$ cat src/rtl/pc_fetch_unit.sv
// pc_fetch_unit
// Instruction-fetch stage. Holds the program counter, advances or redirects it
// on the sequencer's PC-enable pulse, and runs a req/ack read of instruction
// memory on the following memory-enable pulse. The fetched word, or a NOP
// after a memory timeout, is latched for the decode stage.
//
// State machine:
//   ST_IDLE  - waiting for an I_enpc pulse; I_enmem alone is the data-phase
//              pulse of the sequencer and is ignored here.
//   ST_ARMED - PC updated, waiting for the I_enmem pulse that starts the read.
//   ST_WAIT  - O_imem_req high with a stable address until ack or timeout.
//
// Every output is driven from a flop. O_busy is a decode of the state register.

module pc_fetch_unit #(
    parameter int unsigned      XLEN      = 32,
    parameter logic [XLEN-1:0]  RESET_PC  = 32'h0000_0000,
    parameter int unsigned      TIMEOUT   = 15,
    parameter logic [XLEN-1:0]  NOP_INSTR = 32'h0000_0013
) (
    input  logic            clk,
    input  logic            I_reset_n,
    input  logic            I_enpc,
    input  logic            I_enmem,
    input  logic            I_branch_taken,
    input  logic [XLEN-1:0] I_branch_target,
    output logic            O_imem_req,
    output logic [XLEN-1:0] O_imem_addr,
    input  logic            I_imem_ack,
    input  logic [XLEN-1:0] I_imem_rdata,
    output logic [XLEN-1:0] O_pc,
    output logic [XLEN-1:0] O_instr,
    output logic            O_instr_valid,
    output logic            O_busy,
    output logic            O_fault
);

    // Value of the wait counter during the last WAIT cycle before a timeout.
    // The counter holds the number of earlier ack-less WAIT cycles, so it
    // reads TIMEOUT-1 in the TIMEOUT-th cycle.
    localparam logic [7:0] WAIT_LAST = 8'(TIMEOUT - 1);

    typedef enum logic [1:0] {
        ST_IDLE  = 2'd0,
        ST_ARMED = 2'd1,
        ST_WAIT  = 2'd2
    } fetch_state_t;

    // Sequential successor of a PC; wraps modulo 2^XLEN.
    function automatic logic [XLEN-1:0] pc_plus4(input logic [XLEN-1:0] pc);
        return pc + XLEN'(4);
    endfunction

    // Redirect target forced onto a word boundary. Masking rather than
    // slicing keeps every target bit in use.
    function automatic logic [XLEN-1:0] word_align(input logic [XLEN-1:0] addr);
        return addr & ~XLEN'(3);
    endfunction

    fetch_state_t    state_r;
    fetch_state_t    state_nxt_s;

    logic [XLEN-1:0] pc_r;
    logic [XLEN-1:0] pc_nxt_s;
    logic [XLEN-1:0] instr_r;
    logic [XLEN-1:0] instr_nxt_s;
    logic            valid_r;
    logic            valid_nxt_s;
    logic            req_r;
    logic            req_nxt_s;
    logic            fault_r;
    logic            fault_nxt_s;
    logic            first_fetch_r;
    logic            first_fetch_nxt_s;
    logic [7:0]      wait_cnt_r;
    logic [7:0]      wait_cnt_nxt_s;

    logic            in_wait_s;
    logic            ack_hit_s;
    logic            timeout_hit_s;

    // Completion decode for the current WAIT cycle; an ack in the final
    // allowed cycle takes priority over the timeout.
    always_comb begin
        in_wait_s     = (state_r == ST_WAIT);
        ack_hit_s     = in_wait_s && I_imem_ack;
        timeout_hit_s = in_wait_s && !I_imem_ack && (wait_cnt_r == WAIT_LAST);
    end

    // State register.
    always_ff @(posedge clk or negedge I_reset_n) begin
        if (!I_reset_n) begin
            state_r <= ST_IDLE;
        end else begin
            state_r <= state_nxt_s;
        end
    end

    // Next-state logic: enpc wins in IDLE, enmem wins in ARMED, and WAIT
    // ignores both sequencer pulses.
    always_comb begin
        state_nxt_s = state_r;
        case (state_r)
            ST_IDLE: begin
                if (I_enpc) begin
                    state_nxt_s = ST_ARMED;
                end else begin
                    state_nxt_s = ST_IDLE;
                end
            end
            ST_ARMED: begin
                if (I_enmem) begin
                    state_nxt_s = ST_WAIT;
                end else begin
                    state_nxt_s = ST_ARMED;
                end
            end
            ST_WAIT: begin
                if (ack_hit_s || timeout_hit_s) begin
                    state_nxt_s = ST_IDLE;
                end else begin
                    state_nxt_s = ST_WAIT;
                end
            end
            default: begin
                state_nxt_s = ST_IDLE;
            end
        endcase
    end

    // Output/datapath next values. Everything holds unless the current
    // state acts on it.
    always_comb begin
        pc_nxt_s          = pc_r;
        instr_nxt_s       = instr_r;
        valid_nxt_s       = valid_r;
        req_nxt_s         = req_r;
        fault_nxt_s       = fault_r;
        first_fetch_nxt_s = first_fetch_r;
        wait_cnt_nxt_s    = wait_cnt_r;
        case (state_r)
            ST_IDLE: begin
                req_nxt_s      = 1'b0;
                wait_cnt_nxt_s = 8'd0;
                if (I_enpc) begin
                    // The first fetch after reset uses RESET_PC itself.
                    if (first_fetch_r) begin
                        first_fetch_nxt_s = 1'b0;
                    end else if (I_branch_taken) begin
                        pc_nxt_s = word_align(I_branch_target);
                    end else begin
                        pc_nxt_s = pc_plus4(pc_r);
                    end
                    valid_nxt_s = 1'b0;
                end else begin
                    valid_nxt_s = valid_r;
                end
            end
            ST_ARMED: begin
                if (I_enmem) begin
                    req_nxt_s      = 1'b1;
                    wait_cnt_nxt_s = 8'd0;
                end else begin
                    req_nxt_s = 1'b0;
                end
            end
            ST_WAIT: begin
                if (ack_hit_s) begin
                    instr_nxt_s    = I_imem_rdata;
                    valid_nxt_s    = 1'b1;
                    req_nxt_s      = 1'b0;
                    wait_cnt_nxt_s = 8'd0;
                end else if (timeout_hit_s) begin
                    // Hand decode a harmless instruction and flag the fault;
                    // the flag stays set until reset.
                    instr_nxt_s    = NOP_INSTR;
                    valid_nxt_s    = 1'b1;
                    req_nxt_s      = 1'b0;
                    fault_nxt_s    = 1'b1;
                    wait_cnt_nxt_s = 8'd0;
                end else begin
                    req_nxt_s      = 1'b1;
                    wait_cnt_nxt_s = wait_cnt_r + 8'd1;
                end
            end
            default: begin
                req_nxt_s      = 1'b0;
                wait_cnt_nxt_s = 8'd0;
            end
        endcase
    end

    // Datapath and output registers; reset clears the request at once.
    always_ff @(posedge clk or negedge I_reset_n) begin
        if (!I_reset_n) begin
            pc_r          <= RESET_PC;
            instr_r       <= {XLEN{1'b0}};
            valid_r       <= 1'b0;
            req_r         <= 1'b0;
            fault_r       <= 1'b0;
            first_fetch_r <= 1'b1;
            wait_cnt_r    <= 8'd0;
        end else begin
            pc_r          <= pc_nxt_s;
            instr_r       <= instr_nxt_s;
            valid_r       <= valid_nxt_s;
            req_r         <= req_nxt_s;
            fault_r       <= fault_nxt_s;
            first_fetch_r <= first_fetch_nxt_s;
            wait_cnt_r    <= wait_cnt_nxt_s;
        end
    end

    assign O_pc          = pc_r;
    assign O_imem_addr   = pc_r;
    assign O_imem_req    = req_r;
    assign O_instr       = instr_r;
    assign O_instr_valid = valid_r;
    assign O_fault       = fault_r;
    assign O_busy        = (state_r != ST_IDLE);

endmodule
$ cat config.mk
export PLATFORM = ihp-sg13g2
export DESIGN_NAME = pc_fetch_unit
export DESIGN_NICKNAME = d
export VERILOG_FILES = /design/src/rtl/pc_fetch_unit.sv
export SDC_FILE = /design/constraint.sdc
export NUM_CORES = 1
export LEC_CHECK = 0
export BUFFER_PORTS_ARGS = -buffer_cell sg13g2_buf_2
export CAP_MARGIN = 20
export CELL_PAD_IN_SITES_DETAIL_PLACEMENT = 2
export CELL_PAD_IN_SITES_GLOBAL_PLACEMENT = 2
export CORE_AREA = 24 24 174 177
export DETAILED_ROUTE_END_ITERATION = 10
export DIE_AREA = 0 0 198 201
export GPL_TIMING_DRIVEN = 0
export PLACE_DENSITY_LB_ADDON = 0.1
export SYNTH_ARGS = -nofsm -noshare
export SYNTH_HDL_FRONTEND = slang
export SYNTH_SLANG_ARGS = --single-unit
$ cat constraint.sdc
create_clock -name clk -period 2.1 [get_ports clk]
set_input_delay 0.42 -clock clk [delete_from_list [all_inputs] [get_ports clk]]
set_output_delay 0.42 -clock clk [all_outputs]
set_load 0.02 [all_outputs]
# Word level (Yosys, flattened, before mapping)
# Cells that the tools add are included.
[classes] mux=19 n_eq_ne=6 reduce_logical=14 add_sub_neg=2 bitwise=2
[ops] cell="$mux 32" n=3
[ops] cell="$add 32x3->32 const B" n=1
[ops] cell="$mux 8" n=3
[ops] cell="$pmux 8 s2" n=1
[ops] cell="$reduce_and 3->1" n=3
[ops] cell="$add 8x1->8 const B" n=1
[ops] cell="$eq 8x4->1 const B" n=1
[ops] cell="$mux 1" n=7
[ops] cell="$pmux 2 s3" n=1
[ops] cell="$reduce_bool 2->1" n=3
[ops] cell="$mux 2" n=2
[ops] cell="$ne 2x2->1 const B" n=2
[ops] cell="$pmux 1 s2" n=2
[ops] cell="$reduce_and 2->1" n=2
[ops] cell="$logic_and 1x1->1" n=3
[ops] cell="$ne 3x1->1 const B" n=1
[ops] cell="$eq 2x1->1 const B" n=1
[ops] cell="$eq 2x2->1 const B" n=1
[ops] cell="$logic_not 2->1" n=1
[ops] cell="$not 1->1" n=2
[ops] cell="$logic_not 1->1" n=1
[ops] cell="$logic_or 1x1->1" n=1
[word_totals] ff_bits=78 inputBits=70

# Logic depth before layout (Yosys ltp)
# Gate-level depths: netlist of run 1.
[logic_depth] ltp_word=6 mapped_depth=8 depth_no_buf=5

# Worst setup path before layout of run 1
# OpenSTA, ideal clock, no wires.
[synth_timing] path_type="reg2reg" from="register pc_r[21] (netlist: O_imem_addr[21])" to="register pc_r[27] (netlist: O_imem_addr[27])" arrival_time_ns=1.229 synth_period_minus_slack_ns=1.368 setup_ns=0.139 stages_incl_launch_ff=6 n_path_buf=0 slack_ns=0.732 cell_sequence="dfrbpq_1 -> and4_2 -> nand3_1 -> nor4_2 -> mux2_1 -> a221oi_1"
[synth_via] elab_chain_len=2
[synth_lines] item="start: declaration" line="63" source="logic [XLEN-1:0] pc_r;"
[synth_lines] item="start signal: assignment" line="204" source="pc_r <= pc_nxt_s;"
[synth_lines] item="$add 32x3->32" line="51" source="return pc + XLEN'(4);"
[synth_lines] item="$mux 32" line="149" source="end else if (I_branch_taken) begin"
# No other way between the ends.
# A chain may end at the register's enable or synchronous reset.

==> results of run 1 <==
## cells in the mapped netlist, drive strengths merged (7+ instances only)
| cell type | number |
|---|---|
| or2 | 8 |
| nor4 | 15 |
| nand2b | 15 |
| inv | 17 |
| and2 | 37 |
| dfrbpq | 75 |
| nand2 | 33 |
| buf | 68 |
| nand3 | 15 |
| a221oi | 8 |
| o21ai | 36 |
| nor2b | 8 |
| a21oi | 30 |
| nor3 | 17 |
| nor2 | 28 |
| a21o | 39 |
| a22oi | 7 |
## registers in the layout, indices dropped and copies added, names as in the netlist
name and cells:
first_fetch_r 1, O_imem_req 1, O_instr 32, O_imem_addr 30, O_instr_valid 1, wait_cnt_r 8, state_r 1, O_fault 1
## worst max path at each step
stage                     from  cells past startpoint  slack, ns         endpoint
2_1_floorplan  O_imem_addr[21]                      5       0.73  O_imem_addr[27]
3_3_place_gp         I_reset_n                      1       0.42    O_instr_valid
3_5_place_dp            I_enpc                     10       0.05  O_imem_addr[11]
4_1_cts             O_imem_req                     11       0.21       O_instr[8]
5_1_grt             O_imem_req                     11       0.07       O_instr[8]
6_report            O_imem_req                     11       0.27       O_instr[8]
## where the power goes
group          internal (µW)  switching (µW)
clock                   1150             514
combinational            963            1360
sequential              2700             350
## cells by family after synthesis
group | count (synthesis) | synth area share
flops | 75 | 0.491
mux | 2 | 0.00485
buf+inv | 85 | 0.0854
compound gates | 120 | 0.172
simple gates | 198 | 0.245
other cells | 1 | 0.000971
## cell type report
class / instances / area (µm²) / share of cell area
sequential: 75 / 3670 / 0.367
buffer: 68 / 546 / 0.0545
multi-input combinational: 320 / 3160 / 0.315
clock inverter: 5 / 27.2 / 0.00272
timing repair buffer: 199 / 1740 / 0.174
inverter: 17 / 92.5 / 0.00924
clock buffer: 17 / 749 / 0.0748
tie: 4 / 29.0 / 0.00290
## per-layer routing
metal / GRT usage / wire length (µm) / vias to the layer above
Metal3: 0.124 / 10600 / 62
Metal5: 0 / 4 / -
Metal4: 0 / 359 / 2
Metal1: - / - / 2129
Metal2: 0.221 / 14100 / 2035
## tightest hold or removal path, delay by kind of cell (launching register included)
family | cells | cell delay, ns
AO/OA/AOI/OAI | 1 | 0.04
buffers and inverters | 1 | 0.04
flip-flops | 1 | 0.18
## through the flow
| step | std cells | utilization | hold WS (ns) | total power [µW] |
|---|---|---|---|---|
| 2_1_floorplan | 484 | - | 0.258 | 4260 |
| 3_3_place_gp | 647 | 0.407 | 0.271 | 5300 |
| 3_5_place_dp | 683 | 0.418 | 0.284 | 5440 |
| 4_1_cts | 705 | 0.454 | 0.292 | 7120 |
| 5_1_grt | 705 | 0.454 | 0.295 | 7390 |
| 6_report | 705 | 0.454 | 0.285 | 7030 |
==> results.yml, run 1 <==
yosys:
  synth_top_cell_by_area: "dfrbpq_1"
  synth_top_cell_area_share: 0.491
  ys_ff_latch: 75
  synth_ff_type: "dfrbpq_1"
  yosys_warnings: 1
  syn_avg_cell_area_um2: 15.5
  syn_area_um2: 7480
  synth_cells: 481
  yosys-top-cells-area: "dfrbpq_1 49%, a21o_1 6.6%, buf_1 5.4%"
  synth_cell_types: 32
  seq_area_frac_synth: 0.491
min_path:
  min_delay_path_depth: 2
  hold_class: "register to register"
  min-delay-start: "first_fetch_r"
  hold_end: "first_fetch_r"
clock_tree:
  cts_tree: "done"
  cts_sinks: 75
  htreeDepth: 4
  ctsHoldBuffers: 0
  cts-root-buf: "buf_8"
  cts_buffer_depth: 2
  cts_setup_buffers: 0
  clk_pin_slew_ns: 0.03
  cts_made_buffers: 17
  cts.repair.resized: 0
  clkLatencyLatePin_ns: 0.30
sta:
  grt_setup_unrepaired: "false"
  setup_viol: 0
  drv_fanout: 1
  fin_crit_ns: 1.83
  fmax_ghz: 0.545
  final_hold_viol_count: 0
  worst_pin_slew_ns: 0.306
  skew_ns: 0.00684
  relSlewSlack: 0.878
  post-route-period-util: 0.873
  layout_setup_ws_ns: 0.266
  finalMaxSlewViolations: 0
  tns_ns: 0
route:
  dr.pass1.iters: 4
  wl_um: 25100
  antenna_left: 0
  detail_route.wl_per_cell_um: 35.5
  drt-initial-drc-count: 188
  vias: 4228
  viasPerCell: 6.00
  drc: 0
die:
  start_util: 0.339
  num_rows: 39
  die-height_um: 201
  die_w_um: 198
  die_area_um2: 39800
  ioPinCount: 170
  tapCellCount: 0
  core_area_um2: 22100
setup_path:
  critPathMaxFanout: 8
  crit_type: "register to register"
  reg2reg_from: "O_imem_req"
  r2r_setup_slack_ns: 0.27
  arrival_ns: 2.01
  reg2reg_to: "O_instr[8]"
  crit_family: "buffers and inverters"
  critPathSlowestCell: "dfrbpq_1"
  required_ns: 2.28
  path_cells: "buf_8, nor2b_1, nor2b_1, buf_2, buf_1, a21oi_1, buf_4, buf_1, buf_4, buf_1, a21o_1"
  ff2ff_path_depth: 11
  end_kind: "register"
  start_kind: "register"
  crit_top_cell: "buf_1"
  critPathBufInv: 7
  slowest_delay_ns: 0.20
layout:
  drive_gt1_frac: 0.282
  mostFrequentLayoutCells: "171 x buf_2, 92 x buf_1, 75 x dfrbpq_1, 39 x a21o_1, 37 x and2_1"
  nFillCells: 1483
  fin_area_um2: 10000
  final_common_cell: "buf_2"
  nNetsFinal: 772
  area_growth_pct: 33.9
  antenna_cells: 0
grt:
  grt_overflow: 0
  grt_max_degree: 17
  grt_pass1_vias: 4664
  grt_pass1_wl_um: 36400
  grt_usage: 0.0835
  grt_antenna_before_repair: 0
placed_design:
  dp_slack_ns: 0.0535
  dpl_cell_area_um2: 9240
  gp_congestion: 0.577
  port_buffers: 163
  dpl.hpwl_um: 20400
job:
  drv_cap: 0
run_status:
  status: "finished with violations"
  violations: "fanout limit"
power_and_ir_drop:
  p_per_area_nw_per_um2: 702
  worst_ir_drop_vdd_uv: 7790
  leakagePower_uw: 0.798
No activity file was read; power rests on OpenSTA's default activity.
==> run 2, diff against run 1 <==
CORE_AREA = 25 25 175 178   (was 24 24 174 177)
DIE_AREA = 0 0 200 203   (was 0 0 198 201)
PLACE_DENSITY = 0.95   (was not set)
PLACE_DENSITY_LB_ADDON = not set   (was 0.1)
==> results.yml, run 2 (synthesized netlist as in run 1, its figures left out) <==
grt:
  grt_antenna_before_repair: 0
  grt_max_degree: 17
  grt_pass1_wl_um: 37900
  grt_usage: 0.0852
  grt_pass1_vias: 4632
  grt_overflow: 0
sta:
  finalMaxSlewViolations: 0
  skew_ns: 0.00478
  fin_crit_ns: 1.80
  setup_viol: 0
  drv_fanout: 1
  final_hold_viol_count: 0
  worst_pin_slew_ns: 0.310
  relSlewSlack: 0.876
  layout_setup_ws_ns: 0.302
  post-route-period-util: 0.856
  fmax_ghz: 0.556
  tns_ns: 0
  grt_setup_unrepaired: "false"
die:
  die-height_um: 203
  ioPinCount: 170
  die_w_um: 200
  num_rows: 40
  tapCellCount: 0
  die_area_um2: 40600
  core_area_um2: 22600
  start_util: 0.331
setup_path:
  crit_type: "register to register"
  required_ns: 2.27
  start_kind: "register"
  slowest_delay_ns: 0.20
  critPathSlowestCell: "dfrbpq_1"
  crit_top_cell: "buf_1"
  arrival_ns: 1.97
  crit_start: "O_imem_req"
  critPathMaxFanout: 8
  reg2reg_from: "O_imem_req"
  path_cells: "buf_8, nor2b_1, nor2b_1, buf_2, buf_1, a21oi_1, buf_4, buf_1, buf_4, buf_1, a21o_1"
  end_kind: "register"
  r2r_setup_slack_ns: 0.30
layout:
  largest_register_ffs: 32
  utilization: 0.444
  antenna_cells: 0
  final_common_cell: "buf_2"
  drive_gt1_frac: 0.282
  nNetsFinal: 772
  mostFrequentLayoutCells: "171 x buf_2, 92 x buf_1, 75 x dfrbpq_1, 39 x a21o_1, 37 x and2_1"
  area_growth_pct: 33.9
route:
  drc: 0
  viasPerCell: 6.07
  vias: 4281
  wl_um: 25900
  metal4_length_um: 873
  wl_metal3_um: 11000
  drt-initial-drc-count: 216
  wl_metal2_um: 13900
  antenna_left: 0
  dr.pass1.iters: 4
  routed.top_layer: "Metal5"
  detail_route.wl_per_cell_um: 36.7
clock_tree:
  htreeDepth: 4
  cts_buffer_depth: 2
  cts_made_buffers: 17
  clk_pin_slew_ns: 0.03
  cts.repair.resized: 0
  cts-root-buf: "buf_8"
  cts_sinks: 75
  ctsHoldBuffers: 0
  cts_setup_buffers: 0
  clkLatencyLatePin_ns: 0.29
  cts_tree: "done"
placed_design:
  dpl.hpwl_um: 20900
  dp_slack_ns: 0.110
  gp_congestion: 0.595
  port_buffers: 163
run_status:
  status: "finished with violations"
  violations: "fanout limit"
power_and_ir_drop:
  p_per_area_nw_per_um2: 705
  power_switching_uw: 2250
  pwr-share-comb: 0.333
  power.internal_uw: 4810
  worst_ir_drop_vdd_uv: 7450
  leakagePower_uw: 0.827
  p_seq_frac: 0.434
  p_sw_frac: 0.319
  clkPwrFrac: 0.233
min_path:
  hold_class: "register to register"
  min-delay-start: "O_fault"
job:
  drv_cap: 0
[run 2: cell counts in the layout (fill, tap and decap cells not counted)]
No cell type changed its count.
[run 2: cell type report]
class	instances	area [µm²]
Buffer	68	546
Timing Repair Buffer	199	1740
Sequential cell	75	3670
Inverter	17	92.5
Multi-Input combinational cell	320	3160
Clock buffer	17	749
Tie cell	4	29.0
Fill cell	1527	12600
Clock inverter	5	27.2
[run 2: metal layers]
layer / track usage / vias to the layer above
Metal1: - / 2134
Metal2: 0.220 / 2052
Metal3: 0.127 / 93
Metal4: 0.00312 / 2
Metal5: 0 / -
[run 2: critical path, delay by kind of cell (launching register included)]
kind            cells  cell delay (ns)
flops               1             0.20
buf+inv             7             0.87
compound gates      2             0.29
simple gates        2             0.31
[run 2: final timing paths]
path | cells after the start | to
min in group asynchronous | 2 | O_imem_addr[18]
worst min register to register | 1 | O_fault
worst max-delay path | 11 | O_instr[2]
worst min-delay path | 1 | O_fault
max in group asynchronous | 4 | O_instr[9]
worst max register to register | 11 | O_instr[2]
[run 2: per-stage QoR]
stage | instances | hold slack, ns | instance area, µm² | total power [µW]
final | 705 | 0.288 | 10000 | 7060
after global routing | 705 | 0.293 | 10000 | 7420
after CTS | 705 | 0.289 | 10000 | 7130
after detailed placement | 683 | 0.280 | 9240 | 5450
after global placement | 647 | 0.270 | 8980 | 5260
after floorplan | 484 | 0.258 | 7500 | 4260
[run 2: power groups by stage]
stage | clock network (µW) | logic [µW] | registers, µW
3_5_place_dp | 0 | 2370 | 3080
6_report | 1640 | 2350 | 3060
2_1_floorplan | 0 | 1000 | 3270
5_1_grt | 1730 | 2560 | 3130
3_3_place_gp | 0 | 2220 | 3040
4_1_cts | 1670 | 2400 | 3070
==> run 3, diff against run 2 <==
ABC_AREA = 1   (was not set)
CORE_AREA = 25 25 173 176   (was 25 25 175 178)
DIE_AREA = 0 0 198 201   (was 0 0 200 203)
==> results.yml, run 3 <==
run_status:
  status: "finished with violations"
  violations: "fanout limit, setup timing"
setup_path:
  critPathSlowestCell: "dfrbpq_2"
  arrival_ns: 2.63
  start_kind: "register"
  critPathMaxFanout: 4
  crit_top_cell: "nor3_2"
  crit_family: "simple AND/OR/NAND/NOR gates"
  crit_start: "O_imem_addr[3]"
  slowest_delay_ns: 0.19
  end_kind: "register"
  crit_type: "register to register"
  reg2reg_from: "O_imem_addr[3]"
  required_ns: 2.27
  path_cells: "nand2_2, nor3_2, nand4_1, buf_4, nor3_2, nand4_1, buf_2, nor3_2, nand4_1, buf_2, nor3_2, nand3_1, nor3_2, nand3_1, nor3_2, nand2b_1, nand3_1, nand2b_1, nand2_2"
  critPathBufInv: 3
yosys:
  seq_area_frac_synth: 0.531
  ys_ff_latch: 75
  syn_avg_cell_area_um2: 14.8
  syn_area_um2: 6910
  synth-simple-area-share: 0.157
  synth_common_cells: "77 x o21ai_1, 75 x dfrbpq_1, 71 x inv_1"
  synth_comb_area_leader: "compound AO/OA/AOI/OAI gates"
  synth_xor_area_frac: 0.0231
  yosys-top-cells-area: "dfrbpq_1 53%, o21ai_1 10%, nand2_1 7.2%"
  synth_cell_types: 25
  synth_top_cell_area_share: 0.531
  synth_top_cell_by_area: "dfrbpq_1"
  synth_cells: 467
  synthMuxAreaShare: 0
  yosys_warnings: 1
  synth_compound_area_frac: 0.169
  synth_ff_type: "dfrbpq_1"
  synth.most_common_cell: "o21ai_1"
grt:
  grt_pass1_wl_um: 37300
  grt_overflow: 0
  grt_antenna_before_repair: 0
  grt_max_degree: 17
  grt_usage: 0.0862
  grt_pass1_vias: 4512
route:
  dr.pass1.iters: 4
  drc: 0
  drt-initial-drc-count: 266
  detail_route.wl_per_cell_um: 35.2
  viasPerCell: 5.70
  antenna_left: 0
  wl_um: 25500
  vias: 4121
sta:
  drv_fanout: 1
  fmax_ghz: 0.406
  finalMaxSlewViolations: 0
  tns_ns: -1.90
  worst_pin_slew_ns: 0.319
  grt_setup_unrepaired: "true"
  setup_viol: 8
  final_hold_viol_count: 0
  relSlewSlack: 0.873
  post-route-period-util: 1.17
  skew_ns: 0.0101
  fin_crit_ns: 2.46
  hold_ws_ns: 0.287
  layout_setup_ws_ns: -0.360
layout:
  final_common_cell: "buf_2"
  area_growth_pct: 40.9
  nNetsFinal: 780
  utilization: 0.449
  multi_input_area_um2: 2440
  largest_register_ffs: 32
  seq_area_um2: 3680
  mostFrequentLayoutCells: "166 x buf_2, 110 x buf_1, 77 x o21ai_1, 76 x inv_1, 71 x dfrbpq_1"
  antenna_cells: 0
  nFillCells: 1473
  drive_gt1_frac: 0.290
power_and_ir_drop:
  p_per_area_nw_per_um2: 724
  p_total_uw: 7050
  leakagePower_uw: 0.796
  worst_ir_drop_vdd_uv: 11500
placed_design:
  dp_slack_ns: -1.13
  dpl.hpwl_um: 19500
  port_buffers: 163
  gp_congestion: 0.564
die:
  die_area_um2: 39800
  tapCellCount: 0
  die-height_um: 201
  ioPinCount: 170
  start_util: 0.318
  num_rows: 39
  core_area_um2: 21700
  die_w_um: 198
clock_tree:
  clk_pin_slew_ns: 0.03
  cts_sinks: 75
  cts_made_buffers: 17
  cts_tree: "done"
  htreeDepth: 4
  cts_buffer_depth: 2
  cts-root-buf: "buf_8"
  clkLatencyLatePin_ns: 0.30
  ctsHoldBuffers: 0
min_path:
  hold_class: "register to register"
  min-delay-start: "O_fault"
job:
  drv_cap: 0
-- run 3: layer usage --
metal	GRT usage	wire, µm	up-vias
Metal2	0.236	14700	1992
Metal4	0.00317	726	4
Metal5	0	27	-
Metal3	0.120	9960	94
Metal1	-	-	2031
-- run 3: worst register-to-register path: cells and delay by family (launching register included) --
| kind | cells | stage delay (ns) |
|---|---|---|
| buf+inv | 3 | 0.36 |
| simple gates | 16 | 1.78 |
| flops | 1 | 0.19 |
-- run 3: final cells by class --
cell class                      instances  share of cell area
Buffer                                 51              0.0412
Clock buffer                           27              0.0844
Clock inverter                          5             0.00279
Inverter                               75              0.0426
Multi-Input combinational cell        265               0.250
Sequential cell                        75               0.378
Tie cell                                4             0.00298
Timing Repair Buffer                  221               0.198
-- run 3: worst paths after layout --
path	end	slack, ns	cells after the start
worst min-delay path	O_fault	0.29	1
worst max-delay path	O_imem_addr[30]	-0.36	19
max in group asynchronous	O_imem_addr[20]	0.72	5
worst max register to register	O_imem_addr[30]	-0.36	19
worst min register to register	O_fault	0.29	1
min in group asynchronous	O_imem_addr[17]	0.72	3
-- run 3: power by group --
group	switching [µW]	internal (µW)
Clock	539	1200
Sequential	309	2680
Combinational	1470	853
Total	2320	4730
-- run 3: cells by family after synthesis --
family,count (synthesis)
AO/OA/AOI/OAI,122
XOR/XNOR,11
buffers and inverters,126
flip-flops,75
other,1
AND/OR/NAND/NOR,132
-- run 3: per-stage QoR --
step           std cells  cell area, µm²
2_1_floorplan        470            6940
3_3_place_gp         633            8420
6_report             723            9740
5_1_grt              723            9740
3_5_place_dp         663            8640
4_1_cts              735            9800
-- run 3: repair_timing --
| item | 4_1_cts | 5_1_grt |
|---|---|---|
| pin swaps | 14 | 15 |
| setup buffers | 45 | 11 |
| endpoints found under the setup margin | 14 | 16 |
| gates resized for setup | 4 | 10 |
| cloned | 0 | 0 |
